<file path="src/rtl/action_pkt_sched_pkg.sv">
// Shared openflow scheduler definitions: FSM state encoding, action drop-bit index,
// action queue depth and the default action word width.
`ifndef OF_ACTION_DATA_WIDTH
`define OF_ACTION_DATA_WIDTH 32
`endif

package action_pkt_sched_pkg;

  typedef enum logic [1:0] {
    ST_WAIT = 2'd0,
    ST_XFER = 2'd1,
    ST_DROP = 2'd2
  } sched_state_e;

  localparam int unsigned OF_ACT_DROP_BIT     = 0;
  localparam int unsigned ACT_FIFO_DEPTH_BITS = 2;

endpackage

</file>
<file path="src/rtl/fallthrough_small_fifo.sv">
// Small fall-through FIFO: head word visible on dout while not empty; writes when
// full and reads when empty are ignored. Exposes occupancy for threshold logic.
module fallthrough_small_fifo #(
  parameter int WIDTH          = 72,
  parameter int MAX_DEPTH_BITS = 3
) (
  input  logic                    clk,
  input  logic                    reset,
  input  logic [WIDTH-1:0]        din,
  input  logic                    wr_en,
  input  logic                    rd_en,
  output logic [WIDTH-1:0]        dout,
  output logic                    empty,
  output logic [MAX_DEPTH_BITS:0] count
);

  localparam int unsigned DEPTH = 1 << MAX_DEPTH_BITS;
  localparam logic [MAX_DEPTH_BITS:0] FULL_CNT = {1'b1, {MAX_DEPTH_BITS{1'b0}}};

  logic [WIDTH-1:0]          mem_q [DEPTH];
  logic [MAX_DEPTH_BITS-1:0] wr_ptr_q, wr_ptr_d, rd_ptr_q, rd_ptr_d;
  logic [MAX_DEPTH_BITS:0]   cnt_q, cnt_d;
  logic                      do_wr, do_rd;

  always_comb begin
    empty    = (cnt_q == '0);
    count    = cnt_q;
    dout     = mem_q[rd_ptr_q];
    do_wr    = wr_en && (cnt_q != FULL_CNT);
    do_rd    = rd_en && !empty;
    wr_ptr_d = do_wr ? wr_ptr_q + 1'b1 : wr_ptr_q;
    rd_ptr_d = do_rd ? rd_ptr_q + 1'b1 : rd_ptr_q;
    cnt_d    = cnt_q;
    case ({do_wr, do_rd})
      2'b10:   cnt_d = cnt_q + 1'b1;
      2'b01:   cnt_d = cnt_q - 1'b1;
      default: cnt_d = cnt_q;
    endcase
  end

  always_ff @(posedge clk) begin
    if (reset) begin
      wr_ptr_q <= '0;
      rd_ptr_q <= '0;
      cnt_q    <= '0;
    end else begin
      wr_ptr_q <= wr_ptr_d;
      rd_ptr_q <= rd_ptr_d;
      cnt_q    <= cnt_d;
    end
  end

  always_ff @(posedge clk) begin
    if (do_wr) mem_q[wr_ptr_q] <= din;
  end

endmodule

</file>
<file path="src/rtl/action_pkt_sched.sv">
// Binds queued matcher actions to buffered packets and forwards or drops each packet.
// Define ACTION_PKT_SCHED_STATS_EN to build the forwarded/dropped packet counters.
`ifndef OF_ACTION_DATA_WIDTH
`define OF_ACTION_DATA_WIDTH 32
`endif

module action_pkt_sched import action_pkt_sched_pkg::*; #(
  parameter int DATA_WIDTH          = 64,
  parameter int CTRL_WIDTH          = DATA_WIDTH / 8,
  parameter int ACT_WIDTH           = `OF_ACTION_DATA_WIDTH,
  parameter int ACT_DROP_BIT        = OF_ACT_DROP_BIT,
  parameter int PKT_FIFO_DEPTH_BITS = 3
) (
  input  logic                  clk,
  input  logic                  reset,
  input  logic [DATA_WIDTH-1:0] in_data,
  input  logic [CTRL_WIDTH-1:0] in_ctrl,
  input  logic                  in_wr,
  output logic                  in_rdy,
  input  logic [ACT_WIDTH-1:0]  action_data,
  input  logic                  action_valid,
  output logic [DATA_WIDTH-1:0] out_data,
  output logic [CTRL_WIDTH-1:0] out_ctrl,
  output logic                  out_wr,
  input  logic                  out_rdy,
  output logic [ACT_WIDTH-1:0]  cur_action,
  output logic                  act_ovf_err,
  output logic [31:0]           fwd_cnt,
  output logic [31:0]           drop_cnt
);

  localparam int PKT_W = CTRL_WIDTH + DATA_WIDTH;
  localparam logic [PKT_FIFO_DEPTH_BITS:0] PKT_NEARLY = {1'b0, {PKT_FIFO_DEPTH_BITS{1'b1}}};
  localparam logic [ACT_FIFO_DEPTH_BITS:0] ACT_FULL   = {1'b1, {ACT_FIFO_DEPTH_BITS{1'b0}}};

  logic [PKT_W-1:0]               pkt_dout;
  logic                           pkt_empty, pkt_rd;
  logic [PKT_FIFO_DEPTH_BITS:0]   pkt_cnt;
  logic [ACT_WIDTH-1:0]           act_head;
  logic                           act_empty, act_full, act_wr, act_rd;
  logic [ACT_FIFO_DEPTH_BITS:0]   act_cnt;

  sched_state_e         state_q, state_d;
  logic [ACT_WIDTH-1:0] cur_action_q, cur_action_d;
  logic                 body_seen_q, body_seen_d;
  logic                 act_ovf_err_q, act_ovf_err_d;
  logic                 eop;

  fallthrough_small_fifo #(
    .WIDTH          (PKT_W),
    .MAX_DEPTH_BITS (PKT_FIFO_DEPTH_BITS)
  ) u_pkt_fifo (
    .clk   (clk),
    .reset (reset),
    .din   ({in_ctrl, in_data}),
    .wr_en (in_wr),
    .rd_en (pkt_rd),
    .dout  (pkt_dout),
    .empty (pkt_empty),
    .count (pkt_cnt)
  );

  fallthrough_small_fifo #(
    .WIDTH          (ACT_WIDTH),
    .MAX_DEPTH_BITS (ACT_FIFO_DEPTH_BITS)
  ) u_act_fifo (
    .clk   (clk),
    .reset (reset),
    .din   (action_data),
    .wr_en (act_wr),
    .rd_en (act_rd),
    .dout  (act_head),
    .empty (act_empty),
    .count (act_cnt)
  );

  always_comb begin
    out_data      = pkt_dout[DATA_WIDTH-1:0];
    out_ctrl      = pkt_dout[PKT_W-1:DATA_WIDTH];
    in_rdy        = !(pkt_cnt >= PKT_NEARLY);
    act_full      = (act_cnt == ACT_FULL);
    act_wr        = action_valid && !act_full;
    act_ovf_err_d = act_ovf_err_q || (action_valid && act_full);
    state_d       = state_q;
    cur_action_d  = cur_action_q;
    body_seen_d   = body_seen_q;
    out_wr        = 1'b0;
    pkt_rd        = 1'b0;
    act_rd        = 1'b0;
    case (state_q)
      ST_WAIT: if (!act_empty) begin
        cur_action_d = act_head;
        state_d      = act_head[ACT_DROP_BIT] ? ST_DROP : ST_XFER;
      end
      ST_XFER: begin
        out_wr = !pkt_empty && out_rdy;
        pkt_rd = out_wr;
      end
      ST_DROP: pkt_rd = !pkt_empty;
      default: state_d = ST_WAIT;
    endcase
    // A non-zero ctrl word only closes a packet once a ctrl==0 body word has gone by.
    eop = pkt_rd && (out_ctrl != '0) && body_seen_q;
    if (pkt_rd) body_seen_d = eop ? 1'b0 : (body_seen_q || (out_ctrl == '0));
    if (eop) begin
      act_rd  = 1'b1;
      state_d = ST_WAIT;
    end
  end

  always_ff @(posedge clk) begin
    if (reset) begin
      state_q       <= ST_WAIT;
      cur_action_q  <= '0;
      body_seen_q   <= 1'b0;
      act_ovf_err_q <= 1'b0;
    end else begin
      state_q       <= state_d;
      cur_action_q  <= cur_action_d;
      body_seen_q   <= body_seen_d;
      act_ovf_err_q <= act_ovf_err_d;
    end
  end

  always_comb begin
    cur_action  = cur_action_q;
    act_ovf_err = act_ovf_err_q;
  end

`ifdef ACTION_PKT_SCHED_STATS_EN
  logic [31:0] fwd_cnt_q, fwd_cnt_d, drop_cnt_q, drop_cnt_d;

  always_comb begin
    fwd_cnt_d  = fwd_cnt_q  + ((eop && state_q == ST_XFER) ? 32'd1 : 32'd0);
    drop_cnt_d = drop_cnt_q + ((eop && state_q == ST_DROP) ? 32'd1 : 32'd0);
    fwd_cnt    = fwd_cnt_q;
    drop_cnt   = drop_cnt_q;
  end

  always_ff @(posedge clk) begin
    if (reset) begin
      fwd_cnt_q  <= '0;
      drop_cnt_q <= '0;
    end else begin
      fwd_cnt_q  <= fwd_cnt_d;
      drop_cnt_q <= drop_cnt_d;
    end
  end
`else
  always_comb begin
    fwd_cnt  = '0;
    drop_cnt = '0;
  end
`endif

endmodule

</file>
<file path="config.mk">
export PLATFORM = ihp-sg13g2
export DESIGN_NAME = action_pkt_sched
export DESIGN_NICKNAME = d
export VERILOG_FILES = /design/src/rtl/action_pkt_sched_pkg.sv /design/src/rtl/fallthrough_small_fifo.sv /design/src/rtl/action_pkt_sched.sv
export SDC_FILE = /design/constraint.sdc
export NUM_CORES = 1
export LEC_CHECK = 0
export BUFFER_PORTS_ARGS = -buffer_cell sg13g2_buf_4
export CAP_MARGIN = 20
export CELL_PAD_IN_SITES_DETAIL_PLACEMENT = 1
export CELL_PAD_IN_SITES_GLOBAL_PLACEMENT = 1
export CORE_ASPECT_RATIO = 1.1
export CORE_MARGIN = 20
export CORE_UTILIZATION = 50
export CTS_BUF_LIST = sg13g2_buf_16
export DETAILED_ROUTE_END_ITERATION = 8
export PLACE_DENSITY = 0.84
export SYNTH_ARGS = -nofsm -noshare
export SYNTH_HDL_FRONTEND = slang
export SYNTH_SLANG_ARGS = --single-unit
</file>
<file path="constraint.sdc">
create_clock -name clk -period 2.43 [get_ports clk]
set_input_delay 0.243 -clock clk [delete_from_list [all_inputs] [get_ports clk]]
set_output_delay 0.243 -clock clk [all_outputs]
set_load 0.05 [all_outputs]
</file>
<file path="ihp-sg13g2_excerpts/config.mk">
# Excerpt of ihp-sg13g2/config.mk
# The design's config.mk overrides what is set with ?=.
export DONT_USE_CELLS += \
sg13g2_lgcp_1 \
sg13g2_sighold \
sg13g2_slgcp_1 \
sg13g2_dfrbp_2
export IO_PLACER_V ?= Metal2
export IO_PLACER_H ?= Metal3
export CORE_MARGIN ?= 17.5
export PLACE_DENSITY ?= 0.65
export MIN_ROUTING_LAYER    ?= Metal2
export MAX_ROUTING_LAYER    ?= Metal5
</file>
<file path="ihp-sg13g2_excerpts/tech.lef">
# Excerpt of ihp-sg13g2/lef/sg13g2_tech.lef
LAYER Metal2
  TYPE ROUTING ;
  DIRECTION VERTICAL ;
  PITCH 0.48 ;
  WIDTH 0.20 ;
END Metal2
LAYER Metal3
  TYPE ROUTING ;
  DIRECTION HORIZONTAL ;
  PITCH 0.42 ;
  WIDTH 0.20 ;
END Metal3
LAYER Metal4
  TYPE ROUTING ;
  DIRECTION VERTICAL ;
  PITCH 0.48 ;
  WIDTH 0.20 ;
END Metal4
LAYER Metal5
  TYPE ROUTING ;
  DIRECTION HORIZONTAL ;
  PITCH 0.42 ;
  WIDTH 0.20 ;
END Metal5
# Excerpt of ihp-sg13g2/lef/sg13g2_stdcell.lef
SITE CoreSite
  CLASS CORE ;
  SIZE 0.48 BY 3.78 ;
END CoreSite
</file>
<file path="ihp-sg13g2_excerpts/setRC.tcl">
# Excerpt of ihp-sg13g2/setRC.tcl
# Resistance in kohm and capacitance in pF, per um of wire. Final timing uses extracted values instead.
set_layer_rc -layer Metal2 -resistance 2.53519E-03 -capacitance 1.69121E-04
set_layer_rc -layer Metal3 -resistance 1.54329E-03 -capacitance 1.82832E-04
set_layer_rc -layer Metal4 -resistance 6.31424E-04 -capacitance 1.66454E-04
set_layer_rc -layer Metal5 -resistance 6.84051E-04 -capacitance 8.57431E-05
set_wire_rc -signal -resistance 2.07259E-03 -capacitance 1.73072E-04
set_wire_rc -clock -resistance 2.48603E-03 -capacitance 1.44812E-04
</file>
<file path="ihp-sg13g2_excerpts/cells.lib">
/* Parts of the Liberty data used for synthesis and timing (excerpt, values as in the source). It
   holds, for a selection of cell families, the type with the most instances after synthesis of the
   first run. It also covers part of the worst setup path after layout of the first run. Some of
   that path's arcs have their delay table, with only the index points near the path's slews and
   loads. Where several tables fit an arc's edges, the slowest sets its delay; tables that set no
   delay on this path are left out. Everything else is left out. */
/* ihp-sg13g2/lib/sg13g2_stdcell_typ_1p20V_25C.lib */
library (sg13g2_stdcell_typ_1p20V_25C) {
  delay_model : table_lookup;
  capacitive_load_unit (1,pf);
  leakage_power_unit : "1pW";
  time_unit : "1ns";
  voltage_unit : "1V";
  input_threshold_pct_fall : 50;
  input_threshold_pct_rise : 50;
  nom_temperature : 25;
  nom_voltage : 1.2;
  output_threshold_pct_fall : 50;
  output_threshold_pct_rise : 50;
  slew_lower_threshold_pct_fall : 20;
  slew_lower_threshold_pct_rise : 20;
  slew_upper_threshold_pct_fall : 80;
  slew_upper_threshold_pct_rise : 80;
  operating_conditions (sg13g2_stdcell_typ_1p20V_25C) {
    process : 1;
    temperature : 25;
    voltage : 1.2;
  }
  lu_table_template (TIMING_DELAY_7x7ds1) {
    variable_1 : input_net_transition;
    variable_2 : total_output_net_capacitance;
  }
  cell (sg13g2_a21oi_1) {
    area : 9.072;
    cell_leakage_power : 114.477;
    pin (Y) {
      direction : "output";
      function : "!((A1*A2)+B1)";
    }
    pin (A1) {
      direction : "input";
      capacitance : 0.00301392;
    }
    pin (A2) {
      direction : "input";
      capacitance : 0.00304949;
    }
    pin (B1) {
      direction : "input";
      capacitance : 0.00287829;
    }
  }
  cell (sg13g2_buf_1) {
    area : 7.2576;
    cell_leakage_power : 110.317;
    pin (X) {
      direction : "output";
      function : "A";
    }
    pin (A) {
      direction : "input";
      capacitance : 0.00226339;
    }
  }
  cell (sg13g2_buf_2) {
    area : 9.072;
    pin (X) {
      direction : "output";
      function : "A";
      timing () {
        related_pin : "A";
        timing_sense : positive_unate;
        timing_type : combinational;
        cell_rise (TIMING_DELAY_7x7ds1) {
          index_1 ("0.0966, 0.174, 0.3294");
          index_2 ("0.0468, 0.078");
          values ( \
            "0.164723, 0.20844", \
            "0.190429, 0.234213", \
            "0.229717, 0.272788" \
          );
        }
      }
    }
    pin (A) {
      direction : "input";
      capacitance : 0.00261926;
    }
  }
  cell (sg13g2_buf_4) {
    area : 14.5152;
    pin (X) {
      direction : "output";
      function : "A";
      timing () {
        related_pin : "A";
        timing_sense : positive_unate;
        timing_type : combinational;
        cell_fall (TIMING_DELAY_7x7ds1) {
          index_1 ("0.0186, 0.0966");
          index_2 ("0.001, 0.0936, 0.156");
          values ( \
            "0.0624446, 0.126646, 0.162059", \
            "0.0998451, 0.165055, 0.200625" \
          );
        }
      }
    }
    pin (A) {
      direction : "input";
      capacitance : 0.00370215;
    }
  }
  cell (sg13g2_dfrbpq_1) {
    area : 48.9888;
    cell_leakage_power : 510.516;
    pin (Q) {
      direction : "output";
      function : "IQ";
      timing () {
        related_pin : "CLK";
        timing_sense : non_unate;
        timing_type : rising_edge;
        cell_rise (TIMING_DELAY_7x7ds1) {
          index_1 ("0.0186, 0.0966, 0.174");
          index_2 ("0.0648, 0.108");
          values ( \
            "0.336742, 0.456284", \
            "0.374646, 0.494267", \
            "0.400172, 0.519756" \
          );
        }
      }
    }
    pin (CLK) {
      direction : "input";
      capacitance : 0.00276968;
    }
    pin (D) {
      direction : "input";
      capacitance : 0.00141962;
    }
    pin (RESET_B) {
      direction : "input";
      capacitance : 0.00508666;
    }
    ff (IQ,IQN) {
      clear : "RESET_B'";
      clocked_on : "CLK";
      next_state : "D";
    }
  }
  cell (sg13g2_mux2_1) {
    area : 18.144;
    cell_leakage_power : 246.339;
    pin (X) {
      direction : "output";
      function : "(!S*A0)+(S*A1)";
    }
    pin (A0) {
      direction : "input";
      capacitance : 0.00278055;
    }
    pin (A1) {
      direction : "input";
      capacitance : 0.00288461;
    }
    pin (S) {
      direction : "input";
      capacitance : 0.00505031;
    }
  }
  cell (sg13g2_mux4_1) {
    area : 38.1024;
    pin (X) {
      direction : "output";
      function : "(A0*(!S0*!S1))+(A1*(S0*!S1))+(A2*(!S0*S1))+(A3*(S0*S1))";
      timing () {
        related_pin : "S1";
        timing_sense : negative_unate;
        timing_type : combinational;
        when : "(A1 * !A3 * S0)";
        cell_fall (TIMING_DELAY_7x7ds1) {
          index_1 ("0.0966, 0.174, 0.3294");
          index_2 ("0.001, 0.0234, 0.039");
          values ( \
            "0.141587, 0.220567, 0.259993", \
            "0.163688, 0.241839, 0.280922", \
            "0.193455, 0.271671, 0.310707" \
          );
        }
      }
    }
    pin (A0) {
      direction : "input";
      capacitance : 0.0027824;
    }
    pin (A1) {
      direction : "input";
      capacitance : 0.00275974;
    }
    pin (A2) {
      direction : "input";
      capacitance : 0.00278105;
    }
    pin (A3) {
      direction : "input";
      capacitance : 0.00284281;
    }
    pin (S0) {
      direction : "input";
      capacitance : 0.00824878;
    }
    pin (S1) {
      direction : "input";
      capacitance : 0.00501805;
    }
  }
  cell (sg13g2_nand2_1) {
    area : 7.2576;
    cell_leakage_power : 81.2456;
    pin (Y) {
      direction : "output";
      function : "!(A*B)";
    }
    pin (A) {
      direction : "input";
      capacitance : 0.00288593;
    }
    pin (B) {
      direction : "input";
      capacitance : 0.00297812;
    }
  }
}
</file>
Use of the excerpt's cells after synthesis of the first run
{"cell": "mux2_1", "count": 782, "total_area_um2": 14188.6}
{"cell": "dfrbpq_1", "count": 762, "total_area_um2": 37329.5}
{"cell": "buf_1", "count": 195, "total_area_um2": 1415.2}
{"cell": "mux4_1", "count": 172, "total_area_um2": 6553.6}
{"cell": "nand2_1", "count": 73, "total_area_um2": 529.8}
{"cell": "a21oi_1", "count": 45, "total_area_um2": 408.2}
{"cell": "buf_2", "count": 43, "total_area_um2": 390.1}
{"cell": "buf_4", "count": 36, "total_area_um2": 522.5}
{"cell": "types not in the excerpt (29)", "count": 135, "total_area_um2": 1776.1}
{"cell": "total", "count": 2243, "total_area_um2": 63113.7}

Worst setup path after layout of the first run, arc by arc
Extracted parasitics: loads include the wires, and delays are computed at the effective capacitance, not at the whole load.
{"block": "layout_launch", "kind": "flip-flop to output port", "launch_clk_at_ns": 0.3353}
{"cell": "dfrbpq_1", "arc": "CLK -> Q", "edge_in_out": "rise -> rise", "input_wire_delay_ns": 0.0000, "input_slew_ns": 0.0245, "fanout": 8, "load_pF": 0.0674, "cell_delay_ns": 0.3462, "out_arrival_ns": 0.6816}
{"cell": "buf_4", "arc": "A -> X", "edge_in_out": "rise -> rise", "input_wire_delay_ns": 0.0002, "input_slew_ns": 0.2764, "fanout": 8, "load_pF": 0.0703, "cell_delay_ns": 0.2322, "out_arrival_ns": 0.9141}
{"cell": "buf_1", "arc": "A -> X", "edge_in_out": "rise -> rise", "input_wire_delay_ns": 0.0015, "input_slew_ns": 0.0915, "fanout": 7, "load_pF": 0.0419, "cell_delay_ns": 0.1984, "out_arrival_ns": 1.1139}
{"cell": "buf_2", "arc": "A -> X", "edge_in_out": "rise -> rise", "input_wire_delay_ns": 0.0004, "input_slew_ns": 0.1755, "fanout": 7, "load_pF": 0.0614, "cell_delay_ns": 0.2107, "out_arrival_ns": 1.3250}
{"cell": "buf_1", "arc": "A -> X", "edge_in_out": "rise -> rise", "input_wire_delay_ns": 0.0013, "input_slew_ns": 0.1323, "fanout": 8, "load_pF": 0.0547, "cell_delay_ns": 0.2458, "out_arrival_ns": 1.5722}
{"cell": "mux4_1", "arc": "S1 -> X", "edge_in_out": "rise -> fall", "input_wire_delay_ns": 0.0012, "input_slew_ns": 0.2271, "fanout": 1, "load_pF": 0.0075, "cell_delay_ns": 0.1966, "out_arrival_ns": 1.7700}
{"cell": "mux2_1", "arc": "A1 -> X", "edge_in_out": "fall -> fall", "input_wire_delay_ns": 0.0001, "input_slew_ns": 0.0571, "fanout": 1, "load_pF": 0.0059, "cell_delay_ns": 0.1292, "out_arrival_ns": 1.8992}
{"cell": "buf_4", "arc": "A -> X", "edge_in_out": "fall -> fall", "input_wire_delay_ns": 0.0001, "input_slew_ns": 0.0428, "fanout": 1, "load_pF": 0.0552, "cell_delay_ns": 0.1110, "out_arrival_ns": 2.0103}
{"block": "layout_capture", "arrival_time_ns": 2.0114, "t_required_ns": 2.1870, "path_slack_ns": 0.1756}

==> Flow_metrics.wiki, run 1 <==
{| class="wikitable"
! Metric !! Value
|-
| Arrival time at the worst endpoint || 2.01 ns
|-
| Die height || 413 um
|-
| Ant diodes || 0
|-
| Number of setup violations in the final report || 0
|-
| Worst clock skew || 0.0169 ns
|-
| DR vias || 19600
|-
| Rel. slew slack || 0.759
|-
| Final Non-Filler Cells || 3313
|-
| CTS sink count || 762
|-
| Critical Path End || out_data[27]
|-
| Warnings, synthesis || 1
|-
| Max Root-Sink Buffers || 3
|-
| Final period demand of the worst path || 2.25 ns
|-
| Cell at the root of the clock tree || buf_16
|-
| Largest fanout on the critical path || 8
|-
| Cell count after synthesis || 2243
|-
| Clock tree from TritonCTS || built
|-
| Post-synthesis average cell area || 28.1 um2
|-
| Starting density of the core || 0.509
|-
| Vias per inst || 5.92
|-
| Critical path capture point type || output port
|-
| Die outline width || 379 um
|-
| Count of distinct cell types in the synthesized netlist || 37
|-
| Wire length per cell after detailed routing || 36.0 um
|-
| Count of input and output buffers || 215
|-
| DIE AREA || 156000 um2
|-
| Number of failing hold endpoints at the final stage || 0
|-
| Well tap count || 0
|-
| Half-perimeter wire length after detailed placement || 89900 um
|-
| Worst setup SP type || flop
|-
| Post-layout net count || 3423
|-
| Leakage power || 3280 nW
|-
| Worst slew pin tran || 0.604 ns
|-
| Maximum number of pins on one net before global-route repair || 17
|-
| Commonest non-fill, non-tap cell in the layout || mux2_1
|-
| Core region area || 124000 um2
|-
| Ranking of synthesized cells by area || dfrbpq_1, mux2_1, mux4_1
|-
| Outcome || complete, but fails checks
|-
| Clk Latency, worst-skew pair || 0.35 ns
|-
| Metal2 Wirelength || 67500 um
|-
| Most used cells in the layout excluding fill and tap cells || mux2_1, dfrbpq_1, tiehi
|-
| Count of routing violations after the opening detailed-route iteration || 697
|-
| Initial antenna violation count || 0
|-
| Worst setup slack for register-to-register paths || 0.45 ns
|-
| Total global routing track utilization || 0.0979
|-
| Synth-to-Final Area Change || 20.7%
|-
| Max H-tree Level || 4
|-
| Number of max-slew violations in the final report || 0
|-
| Pins over their fanout limit || 1
|-
| Placer's final routability congestion estimate || 0.528
|-
| Ratio of final minimum period to clock period || 0.928
|-
| Total Negative Setup Slacks || 0 ns
|-
| Path type of the worst min-delay path || in -> reg
|-
| Worst VDD drop || 8.22 mV
|-
| Inserted Clock Buffers || 113
|-
| Cell area power density || 471 nW/um2
|-
| Cell area after synthesis || 63100 um2
|-
| Share of the core filled with cells in the final layout || 0.614
|-
| Fraction of layout cells with a size suffix above 1 || 0.119
|-
| Number of DRC violations after detailed routing || 0
|-
| Critical path required time || 2.19 ns
|-
| Failing checks || fanout limit
|-
| Wire length of the first global-routing pass || 179000 um
|-
| Global-route congestion overflow total || 0
|-
| Placement Rows || 97
|-
| Post-synthesis register bit count || 762
|-
| Portion of the post-synthesis area used by sequential elements || 0.591
|-
| Metal4 wire length || 1080 um
|-
| Boundary pin count || 280
|-
| Routed wire length on Metal3 || 50700 um
|-
| Antenna viol nets, final || 0
|-
| Maximum operating frequency || 444 MHz
|-
| Router iterations before antenna repair || 5
|-
| Synth area leader || dfrbpq_1
|-
| Critical R2R Capture || u_act_fifo.count[2]$_SDFFE_PP0P_
|-
| Top cell type's share of synthesized area || 0.591
|-
| R2R depth || 9
|-
| Max-cap violations || 0
|-
| Setup repair after global routing missed its margin || false
|-
| Crit Path Category || reg -> out
|-
| Main flop type after synthesis || dfrbpq_1
|-
| Number of placed instances with taps included || 3197
|-
| Routed wire length || 119000 um
|-
| Via count of the first global-routing pass || 22700
|-
| Reg clk slew, reported paths || 0.02 ns
|}
where the power goes:
part / internal (mW) / switching [mW] / total [mW]
clock: 6.81 / 3.61 / 10.4
sequential: 20.1 / 0.888 / 21.0
combinational: 2.42 / 2.10 / 4.52
total: 29.3 / 6.60 / 35.9
kinds of logic after synthesis:
| kind of cell | Yosys count | synth area share |
|---|---|---|
| compound gates | 55 | 0.00819 |
| simple gates | 146 | 0.0193 |
| other cells | 2 | 0.000230 |
| xor+xnor | 13 | 0.00299 |
| flops | 762 | 0.591 |
| mux | 954 | 0.329 |
| buf+inv | 311 | 0.0492 |
stage by stage:
step / instance area (um2) / hold WS, ns / setup WS (ns) / power (mW)
floorplan: 69100 / 0.286 / 0.682 / 24.1
global placement: 71000 / 0.289 / 0.405 / 25.3
detailed placement: 71000 / 0.297 / 0.398 / 25.6
CTS: 76200 / 0.0117 / 0.0269 / 36.0
global route: 76200 / 0.00242 / 0.00406 / 36.9
finish: 76200 / 0.100 / 0.176 / 35.9
Yosys cell counts (3+ instances only):
| cell | instances |
|---|---|
| a21oi_1 | 45 |
| a22oi_1 | 5 |
| and2_1 | 5 |
| buf_1 | 195 |
| buf_16 | 3 |
| buf_2 | 43 |
| buf_4 | 36 |
| buf_8 | 25 |
| dfrbpq_1 | 762 |
| inv_1 | 9 |
| mux2_1 | 782 |
| mux4_1 | 172 |
| nand2_1 | 73 |
| nand2b_1 | 3 |
| nand3_1 | 10 |
| nor2_1 | 23 |
| nor3_1 | 10 |
| nor4_1 | 4 |
| o21ai_1 | 3 |
| xnor2_1 | 8 |
| xor2_1 | 5 |
area by class of cell:
type | instances | area, um2
Sequential cell | 762 | 37300
Fill cell | 6660 | 47900
Clock buffer | 114 | 5170
Tie cell | 826 | 5990
Timing Repair Buffer | 434 | 4990
Multi-Input combinational cell | 1168 | 22700
Inverter | 9 | 49.0
registers in the layout, summed over array words and instances, names as in the netlist, 3 cells and up, named ones only:
| register | cells |
|---|---|
| u_pkt_fifo.count | 4 |
| cur_action | 32 |
| u_pkt_fifo.mem_q | 576 |
| u_act_fifo.mem_q | 128 |
| u_act_fifo.count | 3 |
| u_pkt_fifo.rd_ptr_q | 3 |
| u_pkt_fifo.wr_ptr_q | 3 |
timing repair:
item | 4_1_cts | 5_1_grt
gates cloned | 0 | 0
hold buffers | 1 | 1
hold endpoints to repair | 1 | 1
resized for setup | 2 | 4
setup buffers | 0 | 0
setup endpoints to repair | 2 | 15
metal layers:
metal,track usage,share of wire,up-vias
Metal1,-,-,10200
Metal2,0.248,0.57,9286
Metal3,0.152,0.43,130
Metal4,0.000695,0.0090,0
Metal5,0,0,-
how the worst min path moves through the flow:
stage | start | end | slack (ns) | cells past startpoint
2_1_floorplan | u_pkt_fifo.wr_ptr_q[0]$_SDFFE_PP0P_ | u_pkt_fifo.wr_ptr_q[0]$_SDFFE_PP0P_ | 0.29 | 2
4_1_cts | action_data[13] | u_act_fifo.mem_q[0][13]$_DFFE_PP_ | 0.01 | 2
3_5_place_dp | cur_action[0]$_SDFFE_PP0P_ | cur_action[0]$_SDFFE_PP0P_ | 0.30 | 2
3_3_place_gp | cur_action[24]$_SDFFE_PP0P_ | cur_action[24]$_SDFFE_PP0P_ | 0.29 | 2
5_1_grt | action_data[12] | u_act_fifo.mem_q[3][12]$_DFFE_PP_ | 0.002 | 2
6_report | action_data[22] | u_act_fifo.mem_q[1][22]$_DFFE_PP_ | 0.10 | 2
worst max-delay path: stages (launching register included):
cell and delay, ns:
dfrbpq_1 0.35, buf_4 0.23, buf_1 0.20, buf_2 0.21, buf_1 0.25, mux4_1 0.20, mux2_1 0.13, buf_4 0.11
Note: power is estimated with default switching activity, not from simulation.
==> run 2: changes to the inputs <==
==> constraint.sdc (replaced) <==
create_clock -name clk -period 2.43 [get_ports clk]
set_input_delay 0.1215 -clock clk [delete_from_list [all_inputs] [get_ports clk]]
set_output_delay 0.1215 -clock clk [all_outputs]
set_load 0.05 [all_outputs]
==> Flow_metrics.wiki, run 2 (synthesis gave the netlist of run 1 again) <==
{| class="wikitable"
! Metric !! Value
|-
| CP dominant cell by count || buf_1
|-
| Synth-to-Final Area Change || 23.2%
|-
| Number of setup violations in the final report || 0
|-
| Setup repair after global routing missed its margin || false
|-
| Max FFs per register || 576
|-
| Number of placed instances with taps included || 3198
|-
| Filler Cell Count || 6551
|-
| Finished Cell Area || 77800 um2
|-
| Clk Latency, worst-skew pair || 0.35 ns
|-
| Number of buffers and inverters on the critical path || 4
|-
| DIE AREA || 156000 um2
|-
| Worst VDD drop || 7.30 mV
|-
| Max incr delay on CP || 0.41 ns
|-
| Ratio of final minimum period to clock period || 0.934
|-
| Placer's final routability congestion estimate || 0.530
|-
| Final period demand of the worst path || 2.27 ns
|-
| Inserted Clock Buffers || 113
|-
| Share of the core filled with cells in the final layout || 0.627
|-
| Path type of the worst min-delay path || in -> reg
|-
| Half-perimeter wire length after detailed placement || 89600 um
|-
| Max-cap violations || 0
|-
| Reg clk slew, reported paths || 0.02 ns
|-
| Total global routing track utilization || 0.100
|-
| Global-route congestion overflow total || 0
|-
| Outcome || complete, but fails checks
|-
| Placement Rows || 97
|-
| Placed inst area || 70900 um2
|-
| Worst setup SP type || flop
|-
| CTS sink count || 762
|-
| Critical path required time || 2.31 ns
|-
| Failing checks || fanout limit
|-
| Die outline width || 379 um
|-
| Ant diodes || 0
|-
| Total Negative Setup Slacks || 0 ns
|-
| Count of routing violations after the opening detailed-route iteration || 866
|-
| Combined area of the multi-input logic cells || 22700 um2
|-
| Count of input and output buffers || 215
|-
| Worst setup slack for register-to-register paths || 0.42 ns
|-
| DR vias || 20000
|-
| Max H-tree Level || 4
|-
| Wire length of the first global-routing pass || 184000 um
|-
| FF+latch area || 37300 um2
|-
| Number of DRC violations after detailed routing || 0
|-
| Slowest cell on crit path || buf_1
|-
| Core region area || 124000 um2
|-
| Most used cells in the layout excluding fill and tap cells || mux2_1, dfrbpq_1, tiehi
|-
| Number of failing hold endpoints at the final stage || 0
|-
| Chain of cells forming the critical path || buf_1 -> buf_1 -> buf_1 -> mux4_1 -> mux2_1 -> buf_4
|-
| Fraction of layout cells with a size suffix above 1 || 0.110
|-
| Initial antenna violation count || 1
|-
| Commonest non-fill, non-tap cell in the layout || mux2_1
|-
| Max Root-Sink Buffers || 3
|-
| Final Non-Filler Cells || 3418
|-
| Starting density of the core || 0.509
|-
| Worst slew pin tran || 0.532 ns
|-
| Well tap count || 0
|-
| Die height || 413 um
|-
| Arrival time at the worst endpoint || 2.15 ns
|-
| Via count of the first global-routing pass || 23000
|-
| Router iterations before antenna repair || 4
|-
| Maximum operating frequency || 441 MHz
|-
| Pins over their fanout limit || 1
|-
| Register with the most flip-flops || u_pkt_fifo.mem_q
|-
| Buffer count from post-CTS setup fixing || 0
|-
| Maximum number of pins on one net before global-route repair || 17
|-
| Clock tree from TritonCTS || built
|-
| Cell area power density || 464 nW/um2
|-
| Crit Path Category || reg -> out
|-
| Number of max-slew violations in the final report || 0
|-
| Routed wire length || 122000 um
|-
| Boundary pin count || 280
|-
| Antenna viol nets, final || 0
|-
| Rel. slew slack || 0.788
|-
| Cell at the root of the clock tree || buf_16
|-
| Post-layout net count || 3528
|-
| Leakage power || 3210 nW
|-
| Wire length per cell after detailed routing || 35.7 um
|-
| Largest fanout on the critical path || 8
|-
| Worst clock skew || 0.0185 ns
|-
| Vias per inst || 5.85
|-
| Family with the most delay on the worst path || buffers and inverters
|-
| Critical path capture point type || output port
|}
## run 2: final cells by class
class,count,area share
flip-flops and latches,762,0.480
multi-input cells,1168,0.291
repair buffers,539,0.0845
tie cells,826,0.0771
clock buffers,114,0.0665
inverters,9,0.000630
## run 2: report_power, final
| group | total, mW | switching, mW | internal, mW |
|---|---|---|---|
| Sequential | 21.0 | 0.889 | 20.1 |
| Combinational | 4.64 | 2.14 | 2.50 |
| Clock | 10.4 | 3.63 | 6.81 |
## run 2: stage by stage
step	power, mW	setup WS [ns]	hold WS [ns]
2_1_floorplan	24.1	0.682	0.251
3_3_place_gp	25.3	0.417	0.275
3_5_place_dp	25.6	0.338	0.279
4_1_cts	36.1	0.0266	0.00975
5_1_grt	37.0	0.000640	0.00573
6_report	36.1	0.161	0.0531
## run 2: worst paths after layout
kind	startpoint	to	depth (start not counted)
max	flop	out_data[43]	6
min	in_wr	u_pkt_fifo.count[0]$_SDFFE_PP0P_	4
max reg2reg	flop	u_act_fifo.count[1]$_SDFFE_PP0P_	8
min reg2reg	cur_action[4]$_SDFFE_PP0P_	cur_action[4]$_SDFFE_PP0P_	2
## run 2: layer usage
metal / GRT usage / wire length [um] / up-vias
Metal1: - / - / 10400
Metal4: 0.000695 / 1110 / 4
Metal5: 0 / 18 / -
Metal2: 0.259 / 70200 / 9434
Metal3: 0.152 / 50800 / 161
## run 2: tightest hold or removal path, cell delays in order
cell	delay (ns)
buf_4	0.06
nand2_2	0.06
xnor2_1	0.09
nor2_1	0.03
## run 2: repair_timing
| item | 4_1_cts | 5_1_grt |
|---|---|---|
| setup endpoints to repair | 4 | 17 |
| resized for setup | 1 | 9 |
| pin swaps | 0 | 0 |
| hold buffers | 106 | 0 |
| endpoints found under the hold margin | 710 | 0 |
==> run 3: changes to the inputs <==
--- a/config.mk
+++ b/config.mk
@@ -14,6 +14,7 @@
 export CORE_UTILIZATION = 50
 export CTS_BUF_LIST = sg13g2_buf_16
 export DETAILED_ROUTE_END_ITERATION = 8
+export MAX_ROUTING_LAYER = Metal4
 export PLACE_DENSITY = 0.84
 export SYNTH_ARGS = -nofsm -noshare
 export SYNTH_HDL_FRONTEND = slang
==> Flow_metrics.wiki, run 3 (synthesis gave the netlist of run 1 again) <==
{| class="wikitable"
! Metric !! Value
|-
| Outcome || complete, but fails checks
|-
| Failing checks || fanout limit
|-
| Combinational fraction of design power || 0.129
|-
| Wire length of the first global-routing pass || 185000 um
|-
| Rel. slew slack || 0.783
|-
| Max FFs per register || 576
|-
| Placement Rows || 97
|-
| Critical path capture point type || output port
|-
| Wire length per cell after detailed routing || 35.7 um
|-
| Fraction of layout cells with a size suffix above 1 || 0.110
|-
| Reg clk slew, reported paths || 0.02 ns
|-
| DR vias || 20000
|-
| Worst VDD drop || 7.43 mV
|-
| Metal2 Wirelength || 70700 um
|-
| Leakage power || 3210 nW
|-
| Ratio of final minimum period to clock period || 0.929
|-
| Max H-tree Level || 4
|-
| Initial antenna violation count || 1
|-
| Via count of the first global-routing pass || 23000
|-
| Number of max-slew violations in the final report || 0
|-
| Crit Path Category || reg -> out
|-
| Sequential fraction of design power || 0.582
|-
| Total global routing track utilization || 0.138
|-
| Max-cap violations || 0
|-
| Worst setup slack for register-to-register paths || 0.42 ns
|-
| Synth-to-Final Area Change || 23.3%
|-
| Metal4 wire length || 758 um
|-
| Critical path required time || 2.31 ns
|-
| Sw frac || 0.185
|-
| Post-layout net count || 3528
|-
| Cell area power density || 463 nW/um2
|-
| Worst clock skew || 0.0173 ns
|-
| R2R depth || 8
|-
| Vias per inst || 5.85
|-
| Critical R2R Capture || u_act_fifo.count[2]$_SDFFE_PP0P_
|-
| Well tap count || 0
|-
| Clk Latency, worst-skew pair || 0.35 ns
|-
| Routed wire length || 122000 um
|-
| Final worst-path setup slack || 0.172 ns
|-
| DIE AREA || 156000 um2
|-
| Worst setup SP type || flop
|-
| Router iterations before antenna repair || 5
|-
| Most used cells in the layout excluding fill and tap cells || mux2_1, dfrbpq_1, tiehi
|-
| CTS sink count || 762
|-
| Highest signal layer in the routed design || Metal4
|-
| Total Negative Setup Slacks || 0 ns
|-
| Count of input and output buffers || 215
|-
| Worst slew pin tran || 0.543 ns
|-
| Number of DRC violations after detailed routing || 0
|-
| Count of routing violations after the opening detailed-route iteration || 808
|-
| Routed wire length on Metal3 || 50700 um
|-
| Path type of the worst min-delay path || in -> reg
|-
| Cell at the root of the clock tree || buf_16
|-
| Die height || 413 um
|-
| Die outline width || 379 um
|-
| Internal power summed over all cells || 29.4 mW
|-
| Worst hold start || in_wr
|-
| Number of setup violations in the final report || 0
|-
| Buffer count from post-CTS setup fixing || 0
|-
| Global-route congestion overflow total || 0
|-
| NetSw || 6.66 mW
|-
| Pins over their fanout limit || 1
|-
| Inserted Clock Buffers || 113
|-
| Half-perimeter wire length after detailed placement || 89600 um
|-
| Placer's final routability congestion estimate || 0.659
|-
| Clock tree from TritonCTS || built
|-
| Largest fanout on the critical path || 8
|-
| Max Root-Sink Buffers || 3
|-
| Final period demand of the worst path || 2.26 ns
|-
| Starting density of the core || 0.509
|-
| Antenna viol nets, final || 0
|-
| Maximum number of pins on one net before global-route repair || 17
|-
| Hold-critical path depth || 5
|-
| Number of failing hold endpoints at the final stage || 0
|-
| Maximum operating frequency || 443 MHz
|-
| Boundary pin count || 280
|-
| Terminating pin of the worst hold path || u_pkt_fifo.count[3]$_SDFFE_PP0P_
|-
| Commonest non-fill, non-tap cell in the layout || mux2_1
|-
| Relative contribution of the clock network to total power || 0.289
|-
| Setup repair after global routing missed its margin || false
|-
| Core region area || 124000 um2
|-
| Pre-CTS setup slack || 0.338 ns
|-
| Register with the most flip-flops || u_pkt_fifo.mem_q
|-
| Arrival time at the worst endpoint || 2.14 ns
|}
## run 3: what timing repair did
item | in CTS | in global routing
endpoints found under the hold margin | 710 | 0
endpoints found under the setup margin | 4 | 17
hold buffers | 106 | 0
cloned | 0 | 0
resized for setup | 1 | 9
## run 3: area by class of cell
cell class                      instances  area, um2
Fill cell                            6550      46300
Sequential cell                       762      37300
Multi-Input combinational cell       1168      22700
Timing Repair Buffer                  539       6580
Tie cell                              826       5990
Clock buffer                          114       5170
Inverter                                9       49.0
Antenna cell                            1       5.44
## run 3: worst max path at each step
stage | cells past startpoint | slack (ns) | to | startpoint
2_1_floorplan | 10 | 0.68 | u_act_fifo.count[2]$_SDFFE_PP0P_ | flop
3_3_place_gp | 8 | 0.42 | out_data[34] | flop
3_5_place_dp | 8 | 0.34 | out_data[37] | flop
4_1_cts | 8 | 0.03 | out_data[37] | flop
5_1_grt | 6 | 0.001 | out_data[41] | flop
6_report | 6 | 0.17 | out_data[43] | flop
## run 3: critical path: stages, from the launching register on
cell,delay [ns]
dfrbpq_1,0.29
buf_1,0.20
buf_1,0.30
buf_1,0.41
mux4_1,0.33
mux2_1,0.15
buf_4,0.12
## run 3: power groups by stage
| stage | clock (mW) | combinational [mW] | sequential, mW |
|---|---|---|---|
| after global placement | 0 | 4.34 | 21.0 |
| after CTS | 10.5 | 4.63 | 21.0 |
| after detailed placement | 0 | 4.46 | 21.1 |
| after global routing | 10.9 | 4.98 | 21.1 |
| after floorplan | 0 | 3.30 | 20.8 |
| final | 10.4 | 4.64 | 21.0 |
## run 3: metrics by stage
stage                util  instances  area (um2)  hold slack (ns)  total power [mW]
floorplan               -       3067       69100            0.251              24.1
global placement    0.571       3198       70900            0.275              25.3
detailed placement  0.571       3198       70900            0.279              25.6
CTS                 0.627       3418       77800          0.00975              36.1
global route        0.627       3419       77800          0.00659              37.1
finish              0.627       3419       77800           0.0533              36.1
## run 3: metal layers
layer,global-route usage,vias up
Metal2,0.259,9450
Metal3,0.152,128
Metal1,-,10400
Metal5,-,-
Metal4,0.000695,0
